$ cat src/rtl/upct_plru.sv
// Upper-PC table: small fully associative store of upper target-PC fields.
// BTB entries keep only an index into this table. Lookups either hit an
// existing entry or allocate one: the lowest invalid entry first, else the
// tree-PLRU victim. A read port returns a stored field and also refreshes
// that entry's recency. Flush invalidates everything and clears the tree.
module upct_plru #(
  parameter int UPCT_ENTRIES     = 8,
  parameter int LOG_UPCT_ENTRIES = $clog2(UPCT_ENTRIES),
  parameter int UPPER_PC_WIDTH   = 21
) (
  input  logic                        CLK,
  input  logic                        RST,
  input  logic                        read_valid_in,
  input  logic [LOG_UPCT_ENTRIES-1:0] read_index_in,
  output logic [UPPER_PC_WIDTH-1:0]   read_upper_PC_out,
  input  logic                        update_valid_in,
  input  logic [UPPER_PC_WIDTH-1:0]   update_upper_PC_in,
  output logic                        update_ack_out,
  output logic                        update_hit_out,
  output logic [LOG_UPCT_ENTRIES-1:0] update_index_out,
  input  logic                        flush_in
);

  localparam int N     = UPCT_ENTRIES;
  localparam int L     = LOG_UPCT_ENTRIES;
  localparam int NODES = UPCT_ENTRIES - 1;

  // Storage. The array carries no reset; its contents are meaningless until
  // the matching valid bit is set.
  logic [UPPER_PC_WIDTH-1:0] array_reg [N];
  logic [N-1:0]              valid_reg;
  logic [N-1:0]              valid_next;
  // Heap-ordered PLRU tree: node n has children 2n+1 and 2n+2.
  // A node bit of 0 means the victim lies in the lower-index half.
  logic [NODES-1:0]          plru_reg;
  logic [NODES-1:0]          plru_next;
  logic [NODES-1:0]          plru_after_read;

  logic [N-1:0]              match_vec;
  logic [N-1:0]              victim_onehot;
  logic [L-1:0]              leaf_agree [N];

  logic                      upd_hit;
  logic                      any_free;
  logic                      upd_accept;
  logic                      upd_write;
  logic [L-1:0]              hit_idx;
  logic [L-1:0]              free_idx;
  logic [L-1:0]              victim_idx;
  logic [L-1:0]              target_idx;

  // Associative compare against every valid entry.
  generate
    for (genvar gi = 0; gi < N; gi++) begin : g_match
      assign match_vec[gi] = valid_reg[gi] && (array_reg[gi] == update_upper_PC_in);
    end
  endgenerate

  // A leaf is the victim when every node on its path points toward it,
  // i.e. each node bit equals the leaf's index bit at that level.
  generate
    for (genvar gi = 0; gi < N; gi++) begin : g_leaf
      for (genvar gj = 0; gj < L; gj++) begin : g_lvl
        localparam int NODE    = (2 ** gj) - 1 + (gi >> (L - gj));
        localparam bit DIR_BIT = ((gi >> (L - 1 - gj)) % 2) == 1;
        assign leaf_agree[gi][gj] = (plru_reg[NODE] == DIR_BIT);
      end
      assign victim_onehot[gi] = &leaf_agree[gi];
    end
  endgenerate

  // Encode hit / victim / first-free indices and pick the update target.
  always_comb begin
    hit_idx    = '0;
    victim_idx = '0;
    free_idx   = '0;
    for (int i = 0; i < N; i++) begin
      // Duplicates never exist and the victim is one-hot, so OR-encoding is exact.
      if (match_vec[i]) hit_idx = hit_idx | LOG_UPCT_ENTRIES'(i);
      if (victim_onehot[i]) victim_idx = victim_idx | LOG_UPCT_ENTRIES'(i);
    end
    // Descending scan leaves the lowest invalid index in free_idx.
    for (int i = N - 1; i >= 0; i--) begin
      if (!valid_reg[i]) free_idx = LOG_UPCT_ENTRIES'(i);
    end
    upd_hit    = |match_vec;
    any_free   = ~&valid_reg;
    upd_accept = update_valid_in && !flush_in;
    upd_write  = upd_accept && !upd_hit;
    if (upd_hit)       target_idx = hit_idx;
    else if (any_free) target_idx = free_idx;
    else               target_idx = victim_idx;
  end

  // Per-node touch logic: the read touch applies first, the update touch
  // overrides it on shared nodes, and flush clears the whole tree.
  generate
    for (genvar gi = 0; gi < NODES; gi++) begin : g_node
      localparam int           LVL   = $clog2(gi + 2) - 1;
      localparam int           SHIFT = L - LVL;
      localparam int           BITP  = L - 1 - LVL;
      localparam logic [L-1:0] POS   = LOG_UPCT_ENTRIES'(gi - ((2 ** LVL) - 1));
      logic rd_on;
      logic up_on;
      assign rd_on = read_valid_in && ((read_index_in >> SHIFT) == POS);
      assign up_on = upd_accept && ((target_idx >> SHIFT) == POS);
      // Touching points the node away from the touched index.
      assign plru_after_read[gi] = rd_on ? ~read_index_in[BITP] : plru_reg[gi];
      assign plru_next[gi]       = flush_in ? 1'b0
                                 : (up_on ? ~target_idx[BITP] : plru_after_read[gi]);
    end
  endgenerate

  // Valid bits: flush clears all, an allocating update sets the target.
  always_comb begin
    valid_next = valid_reg;
    if (flush_in) begin
      valid_next = '0;
    end else if (upd_write) begin
      valid_next[target_idx] = 1'b1;
    end
  end

  // Array write on allocation; reads elsewhere see the pre-write value.
  always_ff @(posedge CLK) begin
    if (upd_write) begin
      array_reg[target_idx] <= update_upper_PC_in;
    end
  end

  // Control state and registered outputs, cleared asynchronously by RST.
  always_ff @(posedge CLK or posedge RST) begin
    if (RST) begin
      valid_reg         <= '0;
      plru_reg          <= '0;
      read_upper_PC_out <= '0;
      update_ack_out    <= 1'b0;
      update_hit_out    <= 1'b0;
      update_index_out  <= '0;
    end else begin
      valid_reg      <= valid_next;
      plru_reg       <= plru_next;
      update_ack_out <= upd_accept;
      if (read_valid_in) begin
        read_upper_PC_out <= array_reg[read_index_in];
      end
      if (upd_accept) begin
        update_hit_out   <= upd_hit;
        update_index_out <= target_idx;
      end
    end
  end

endmodule

$ cat config.mk
export PLATFORM = ihp-sg13g2
export DESIGN_NAME = upct_plru
export DESIGN_NICKNAME = d
export VERILOG_FILES = /design/src/rtl/upct_plru.sv
export SDC_FILE = /design/constraint.sdc
export NUM_CORES = 1
export LEC_CHECK = 0
export BUFFER_PORTS_ARGS = -buffer_cell sg13g2_buf_2
export CAP_MARGIN = 20
export CORE_UTILIZATION = 56
export DETAILED_ROUTE_END_ITERATION = 10
export GPL_TIMING_DRIVEN = 0
export PLACE_DENSITY = 0.76
export SKIP_CTS_REPAIR_TIMING = 1
export SLEW_MARGIN = 20
export SYNTH_ARGS = -nofsm -noshare
export SYNTH_HDL_FRONTEND = slang
export SYNTH_SLANG_ARGS = --single-unit
$ cat constraint.sdc
create_clock -name CLK -period 3.3 [get_ports CLK]
set_clock_uncertainty 0.15 [all_clocks]
set_input_delay 0.33 -clock CLK [delete_from_list [all_inputs] [get_ports CLK]]
set_output_delay 0.33 -clock CLK [all_outputs]
set_load 0.01 [all_outputs]
$ cat ihp-sg13g2_excerpts/config.mk
# From ihp-sg13g2/config.mk (excerpt)
# A value set with ?= is a default, which the design's own settings replace.
export DONT_USE_CELLS += \
sg13g2_lgcp_1 \
sg13g2_sighold \
sg13g2_slgcp_1 \
sg13g2_dfrbp_2
export MIN_ROUTING_LAYER    ?= Metal2
export MAX_ROUTING_LAYER    ?= Metal5
$ cat ihp-sg13g2_excerpts/tech.lef
# From ihp-sg13g2/lef/sg13g2_tech.lef (excerpt)
LAYER Metal2
  TYPE ROUTING ;
  DIRECTION VERTICAL ;
  PITCH 0.48 ;
  WIDTH 0.20 ;
END Metal2
LAYER Metal3
  TYPE ROUTING ;
  DIRECTION HORIZONTAL ;
  PITCH 0.42 ;
  WIDTH 0.20 ;
END Metal3
LAYER Metal4
  TYPE ROUTING ;
  DIRECTION VERTICAL ;
  PITCH 0.48 ;
  WIDTH 0.20 ;
END Metal4
LAYER Metal5
  TYPE ROUTING ;
  DIRECTION HORIZONTAL ;
  PITCH 0.42 ;
  WIDTH 0.20 ;
END Metal5
# From ihp-sg13g2/lef/sg13g2_stdcell.lef (excerpt)
SITE CoreSite
  CLASS CORE ;
  SIZE 0.48 BY 3.78 ;
END CoreSite
$ cat ihp-sg13g2_excerpts/setRC.tcl
# From ihp-sg13g2/setRC.tcl (excerpt)
# Resistance in kohm and capacitance in pF, per um of wire. Final timing uses extracted values instead.
set_layer_rc -layer Metal2 -resistance 2.53519E-03 -capacitance 1.69121E-04
set_layer_rc -layer Metal3 -resistance 1.54329E-03 -capacitance 1.82832E-04
set_layer_rc -layer Metal4 -resistance 6.31424E-04 -capacitance 1.66454E-04
set_layer_rc -layer Metal5 -resistance 6.84051E-04 -capacitance 8.57431E-05
set_wire_rc -signal -resistance 2.07259E-03 -capacitance 1.73072E-04
set_wire_rc -clock -resistance 2.48603E-03 -capacitance 1.44812E-04
$ cat ihp-sg13g2_excerpts/cells.lib
/* An excerpt, not the whole library; the values are those that the flow read. It holds, for a
   selection of cell families, the type with the most instances after synthesis. Some cells of the
   worst setup path after layout are included. Delay tables are given for some arcs of that path,
   cut to the rows and columns near its slews and loads. Of an arc's conditions, only those that set
   its delay on the path are kept. Other cells, attributes and tables are omitted. */
/* ihp-sg13g2/lib/sg13g2_stdcell_typ_1p20V_25C.lib */
library (sg13g2_stdcell_typ_1p20V_25C) {
  delay_model : table_lookup;
  capacitive_load_unit (1,pf);
  leakage_power_unit : "1pW";
  time_unit : "1ns";
  voltage_unit : "1V";
  nom_temperature : 25;
  nom_voltage : 1.2;
  operating_conditions (sg13g2_stdcell_typ_1p20V_25C) {
    process : 1;
    temperature : 25;
    voltage : 1.2;
  }
  lu_table_template (TIMING_DELAY_7x7ds1) {
    variable_1 : input_net_transition;
    variable_2 : total_output_net_capacitance;
  }
  cell (sg13g2_buf_1) {
    area : 7.2576;
    pin (X) {
      direction : "output";
      function : "A";
      max_capacitance : 0.3;
      timing () {
        related_pin : "A";
        timing_sense : positive_unate;
        timing_type : combinational;
        cell_rise (TIMING_DELAY_7x7ds1) {
          index_1 ("0.0186, 0.0966");
          index_2 ("0.0648, 0.108");
          values ( \
            "0.230819, 0.350969", \
            "0.26469, 0.385024" \
          );
        }
        cell_fall (TIMING_DELAY_7x7ds1) {
          index_1 ("0.0186, 0.0966");
          index_2 ("0.0234, 0.039, 0.0648");
          values ( \
            "0.107891, 0.142774, 0.200168", \
            "0.142136, 0.177085, 0.234525" \
          );
        }
      }
    }
    pin (A) {
      direction : "input";
      capacitance : 0.00226339;
      rise_capacitance : 0.00229273;
      fall_capacitance : 0.00223405;
    }
  }
  cell (sg13g2_dfrbpq_1) {
    area : 48.9888;
    cell_leakage_power : 510.516;
    pin (Q) {
      direction : "output";
      function : "IQ";
      max_capacitance : 0.3;
      timing () {
        related_pin : "CLK";
        timing_sense : non_unate;
        timing_type : rising_edge;
        cell_rise (TIMING_DELAY_7x7ds1) {
          index_1 ("0.0186, 0.0966, 0.174");
          index_2 ("0.001, 0.0234");
          values ( \
            "0.156312, 0.221556", \
            "0.193883, 0.259702", \
            "0.219552, 0.28525" \
          );
        }
      }
    }
    pin (CLK) {
      direction : "input";
      capacitance : 0.00276968;
      rise_capacitance : 0.00296935;
      fall_capacitance : 0.00253673;
    }
    pin (D) {
      direction : "input";
      capacitance : 0.00141962;
      rise_capacitance : 0.00140953;
      fall_capacitance : 0.00142972;
    }
    pin (RESET_B) {
      direction : "input";
      capacitance : 0.00508666;
      rise_capacitance : 0.00509659;
      fall_capacitance : 0.00507838;
    }
    ff (IQ,IQN) {
      clear : "RESET_B'";
      clocked_on : "CLK";
      next_state : "D";
    }
  }
  cell (sg13g2_mux2_1) {
    area : 18.144;
    cell_leakage_power : 246.339;
    pin (X) {
      direction : "output";
      function : "(!S*A0)+(S*A1)";
      max_capacitance : 0.3;
      timing () {
        related_pin : "S";
        timing_sense : negative_unate;
        timing_type : combinational;
        when : "(A0 * !A1)";
        cell_fall (TIMING_DELAY_7x7ds1) {
          index_1 ("0.3294, 0.6408, 1.263");
          index_2 ("0.001, 0.0234");
          values ( \
            "0.223782, 0.289763", \
            "0.268417, 0.334422", \
            "0.330238, 0.396961" \
          );
        }
      }
    }
    pin (A0) {
      direction : "input";
      capacitance : 0.00278055;
      rise_capacitance : 0.00282301;
      fall_capacitance : 0.00273808;
    }
    pin (A1) {
      direction : "input";
      capacitance : 0.00288461;
      rise_capacitance : 0.0029269;
      fall_capacitance : 0.00284232;
    }
    pin (S) {
      direction : "input";
      capacitance : 0.00505031;
      rise_capacitance : 0.00509659;
      fall_capacitance : 0.00500403;
    }
  }
  cell (sg13g2_nand4_1) {
    area : 10.8864;
    pin (Y) {
      direction : "output";
      function : "!(A*B*C*D)";
      max_capacitance : 0.3;
      timing () {
        related_pin : "D";
        timing_sense : negative_unate;
        timing_type : combinational;
        cell_fall (TIMING_DELAY_7x7ds1) {
          index_1 ("0.0186, 0.0966, 0.174, 0.3294");
          index_2 ("0.001, 0.0234");
          values ( \
            "0.0829563, 0.26089", \
            "0.108794, 0.289985", \
            "0.1265, 0.313436", \
            "0.15249, 0.354015" \
          );
        }
      }
    }
    pin (A) {
      direction : "input";
      capacitance : 0.00287103;
      rise_capacitance : 0.00290247;
      fall_capacitance : 0.00283958;
    }
    pin (B) {
      direction : "input";
      capacitance : 0.00301034;
      rise_capacitance : 0.00310698;
      fall_capacitance : 0.00291369;
    }
    pin (C) {
      direction : "input";
      capacitance : 0.00302907;
      rise_capacitance : 0.00313842;
      fall_capacitance : 0.00291972;
    }
    pin (D) {
      direction : "input";
      capacitance : 0.00299934;
      rise_capacitance : 0.00312127;
      fall_capacitance : 0.00287742;
    }
  }
  cell (sg13g2_nor4_2) {
    area : 21.7728;
    pin (Y) {
      direction : "output";
      function : "!(A+B+C+D)";
      max_capacitance : 0.6;
      timing () {
        related_pin : "A";
        timing_sense : negative_unate;
        timing_type : combinational;
        cell_rise (TIMING_DELAY_7x7ds1) {
          index_1 ("0.0186, 0.0966, 0.174");
          index_2 ("0.001, 0.0468, 0.078");
          values ( \
            "0.111204, 0.386114, 0.570494", \
            "0.13666, 0.41212, 0.597162", \
            "0.153314, 0.431654, 0.616906" \
          );
        }
      }
    }
    pin (A) {
      direction : "input";
      capacitance : 0.00575888;
      rise_capacitance : 0.00569235;
      fall_capacitance : 0.0058254;
    }
    pin (B) {
      direction : "input";
      capacitance : 0.00571716;
      rise_capacitance : 0.00569981;
      fall_capacitance : 0.0057345;
    }
    pin (C) {
      direction : "input";
      capacitance : 0.00567206;
      rise_capacitance : 0.00570015;
      fall_capacitance : 0.00564397;
    }
    pin (D) {
      direction : "input";
      capacitance : 0.00553397;
      rise_capacitance : 0.00571868;
      fall_capacitance : 0.00534926;
    }
  }
  cell (sg13g2_xnor2_1) {
    area : 14.5152;
    cell_leakage_power : 194.767;
    pin (Y) {
      direction : "output";
      function : "!(A^B)";
      max_capacitance : 0.3;
    }
    pin (A) {
      direction : "input";
      capacitance : 0.00562179;
      rise_capacitance : 0.00565498;
      fall_capacitance : 0.0055886;
    }
    pin (B) {
      direction : "input";
      capacitance : 0.00508831;
      rise_capacitance : 0.00510961;
      fall_capacitance : 0.00506701;
    }
  }
  cell (sg13g2_xor2_1) {
    area : 14.5152;
    pin (X) {
      direction : "output";
      function : "(A^B)";
      max_capacitance : 0.3;
      timing () {
        related_pin : "A";
        timing_sense : non_unate;
        timing_type : combinational;
        cell_fall (TIMING_DELAY_7x7ds1) {
          index_1 ("0.0186, 0.0966, 0.174");
          index_2 ("0.001, 0.0234, 0.039");
          values ( \
            "0.0442517, 0.138955, 0.203047", \
            "0.0733045, 0.176361, 0.240873", \
            "0.0923282, 0.208669, 0.275815" \
          );
        }
      }
    }
    pin (A) {
      direction : "input";
      capacitance : 0.00574527;
      rise_capacitance : 0.00581365;
      fall_capacitance : 0.00567688;
    }
    pin (B) {
      direction : "input";
      capacitance : 0.00513561;
      rise_capacitance : 0.00521677;
      fall_capacitance : 0.00505445;
    }
  }
}
; The excerpt's cells in the synthesized netlist
[synth_cell_usage]
columns = lib_cell, n, area_um2
row1 = dfrbpq_1, 209, 10238.7
row2 = mux2_1, 173, 3138.9
row3 = xnor2_1, 128, 1857.9
row4 = xor2_1, 40, 580.6
row5 = nand4_1, 33, 359.3
row6 = buf_1, 26, 188.7
row7 = nor4_2, 13, 283.0
row8 = other types (27), 320, 5181.7
row9 = total, 942, 21828.9

; Cell delays on the worst setup path of the routed design
; Extracted parasitics: loads include the wires, and delays are computed at the effective capacitance, not at the whole load.
[layout_path_start]
kind = flip-flop to flip-flop
launch_clk_at_ns = 0.3060
[layout_arcs]
columns = lib_cell, pins, edge_in_out, wire_delay_in_ns, input_slew_ns, fanout, load_cap_pF, arc_delay_ns
row1 = dfrbpq_1, CLK to Q, rise to rise, 0.0000, 0.0266, 3, 0.0168, 0.2061
row2 = xor2_1, A to X, rise to fall, 0.0002, 0.0762, 1, 0.0243, 0.1699
row3 = nor4_2, B to Y, fall to rise, 0.0008, 0.1543, 1, 0.0120, 0.2110
row4 = nand4_1, D to Y, rise to fall, 0.0002, 0.1624, 1, 0.0175, 0.2608
row5 = nor4_2, B to Y, fall to rise, 0.0003, 0.2245, 4, 0.0223, 0.2886
row6 = nand3b_1, A_N to Y, rise to rise, 0.0005, 0.2458, 1, 0.0094, 0.1484
row7 = buf_8, A to X, rise to rise, 0.0001, 0.0938, 5, 0.0279, 0.1030
row8 = nor2b_2, A to Y, rise to fall, 0.0003, 0.0300, 1, 0.0095, 0.0339
row9 = buf_8, A to X, fall to fall, 0.0001, 0.0346, 3, 0.0127, 0.0748
row10 = buf_1, A to X, fall to fall, 0.0000, 0.0209, 8, 0.0387, 0.1428
row11 = nor4_2, A to Y, fall to rise, 0.0003, 0.1246, 4, 0.0550, 0.4670
row12 = buf_8, A to X, rise to rise, 0.0020, 0.5012, 3, 0.0217, 0.1904
row13 = buf_1, A to X, rise to rise, 0.0002, 0.0450, 8, 0.0943, 0.3231
row14 = mux2_1, S to X, rise to fall, 0.0028, 0.3861, 1, 0.0041, 0.2410
[layout_path_end]
arrival_ns = 3.1746
t_required_ns = 3.3269
slack_ns = 0.1523

==> reports/results.ini <==
[global_routing]
grt_use_total_pct=12.0
grt_overflow_total=0
grt_pass1_vias=8449
grt_pass1_wl_um=70800
grt_max_degree=9
grt_antenna_before_repair=0

[timing]
drv_fanout=0
setup_ws_ns=0.152
post-route-period-util_pct=95.4
tightestPinTransition_ns=0.565
min_period_ns=3.15
hold_slack_ns=0.0851
rsz0062_at_grt=no
finalSetupViolCount=0
fmax_mhz=318
drv_slew=0
hold_violations=0
maxSlewHeadroom_pct=77.5

[critical_path]
critical_path_arrival_ns=3.17
worst-path-max-fanout=8
critPathCaptureType=register
slowest_delay_ns=0.47
required_ns=3.33
crit_type=reg -> reg
cpMaxStageDelayCell=nor4_2
path_cells=xor2_1 > nor4_2 > nand4_1 > nor4_2 > nand3b_1 > buf_8 > nor2b_2 > buf_8 > buf_1 > nor4_2 > buf_8 > buf_1 > mux2_1
start_kind=register

[place]
dp_cells=1202
dp_hpwl_um=38900
placed_cell_area_um2=23800
place.gp.congestion=0.481
preCtsSetupSlack_ns=-0.0815
numPortBuffers=28

[run]
cap_violations=0

[die]
ios=55
die_y_um=232
taps=0
die_area_um2=54000
dieWidth_um=232
initial_core_util_pct=57.5
core_region_area_um2=37900
rows=51

[synth]
ys.flop_type=dfrbpq_1
synth_area_per_cell_um2=23.2
ys_seq_area_share_pct=46.9
yosys_warnings=1
synth_top_area_share_pct=46.9
synth-seq-cells=209
post-synth-top-count-cell=dfrbpq_1
yosys.area.top_type=dfrbpq_1
synth_area_leaders=dfrbpq_1 (47%), mux2_1 (14%), xnor2_1 (8.5%)
synth_cell_types=34
syn-cell-area_um2=21800
synth_cells=942
synth_common_cells=dfrbpq_1 (209), mux2_1 (173), xnor2_1 (128)

[status]
status=complete, no violations

[clock_tree]
clk_latency_ns=0.31
cts_tree=done
numCtsBuffers=32
clk_pin_slew_ns=0.03
clock_path_buffers=3
cts_sinks=209
cts_max_level=2
cts_root_buffer=buf_8

[route]
viasPerCell=6.44
drcViolationCount=0
wire_per_inst_um=40.1
metal3_length_um=23100
wl_metal2_um=24400
vias=7972
dr.pass1.iters=4
wl_metal4_um=2010
drt-total-wl_um=49600
final_antenna_net_count=0
drtIter0Drc=476

[power]
seq_power_share_pct=57.2
peakVddDrop_v=0.00467
power_density_nw_per_um2=263
pwr-share-comb_pct=10.7
switching_share_pct=18.2
leakage_nw=990
clkPwrFrac_pct=32.1
p_int_mw=5.43
switchingPower_mw=1.21

[cells_and_area]
area.growth.synth_to_final_pct=15.5
drive_gt1_share_pct=11.9
diodes=0
largest_reg_flops=168
num-nets-final=1265
utilization_pct=66.4
fillers=1714
fin_area_um2=25200
fin_cells=1237

[worst_hold_path]
hp-class=in -> reg

-- worst paths after layout --
path | startpoint | end | slack (ns) | cells after the start
min in group asynchronous | RST | read_upper_PC_out[18]$_DFFE_PP0P_ | 0.16 | 2
max in group asynchronous | RST | plru_reg[1]$_DFFE_PP0P_ | 1.95 | 5
setup reg to reg | array_reg[7][12]$_DFFE_PP_ | array_reg[6][11]$_DFFE_PP_ | 0.15 | 13
setup / recovery | array_reg[7][12]$_DFFE_PP_ | array_reg[6][11]$_DFFE_PP_ | 0.15 | 13
hold reg to reg | update_index_out[1]$_DFFE_PP0P_ | update_index_out[1]$_DFFE_PP0P_ | 0.13 | 2
hold / removal | update_valid_in | plru_reg[0]$_DFFE_PP0P_ | 0.09 | 3
-- kinds of logic after synthesis --
group | count (synthesis) | share of synthesized area (%)
multiplexers | 217 | 21.9
flip-flops | 209 | 46.9
AND/OR/NAND/NOR | 177 | 8.40
XOR/XNOR | 168 | 11.2
buffers and inverters | 102 | 8.71
AO/OA/AOI/OAI | 68 | 2.88
other | 1 | 0.0332
-- power groups by stage --
stage / registers, mW / clock network [mW] / logic, mW
floorplan: 3.79 / 0 / 0.491
global placement: 3.82 / 0 / 0.672
detailed placement: 3.82 / 0 / 0.695
CTS: 3.79 / 2.14 / 0.700
global route: 3.81 / 2.22 / 0.755
finish: 3.80 / 2.13 / 0.709
-- routing by layer --
layer	share of wire, %	global-route usage, %
Metal2	49	28.6
Metal3	47	20.1
Metal4	4.1	0.338
Metal5	0.20	0
-- through the flow --
step / setup TNS [ns] / power (mW)
3_5_place_dp: -1.01 / 4.52
3_3_place_gp: 0 / 4.49
5_1_grt: 0 / 6.78
2_1_floorplan: 0 / 4.28
6_report: 0 / 6.64
4_1_cts: 0 / 6.63
-- layout by cell type (no fill, tap or decap), types with 13 or more instances in the layout --
cell type	count
dfrbpq_1	209
mux2_1	173
tiehi	168
xnor2_1	128
buf_1	91
a21oi_1	55
buf_8	44
mux4_1	42
buf_16	41
xor2_1	40
nor2_1	34
buf_2	34
nand4_1	33
nor2b_1	23
nand2b_1	14
nor4_2	13
-- cell type report --
type	instances	area, um^2	share of cell area [%]
Buffer	93	1850	7.35
Inverter	9	49.0	0.194
Timing Repair Buffer	93	726	2.88
Tie cell	168	1220	4.84
Multi-Input combinational cell	630	9680	38.4
Sequential cell	209	10200	40.6
Clock buffer	34	1430	5.69
Clock inverter	1	5.44	0.0216
-- worst max-delay path: cells and delay by family (launching register included) --
family | cells | cell delay [ns]
flip-flops | 1 | 0.21
XOR/XNOR | 1 | 0.17
multiplexers | 1 | 0.24
buffers and inverters | 5 | 0.82
AND/OR/NAND/NOR | 6 | 1.41
Note: power is estimated with default switching activity, not from simulation.
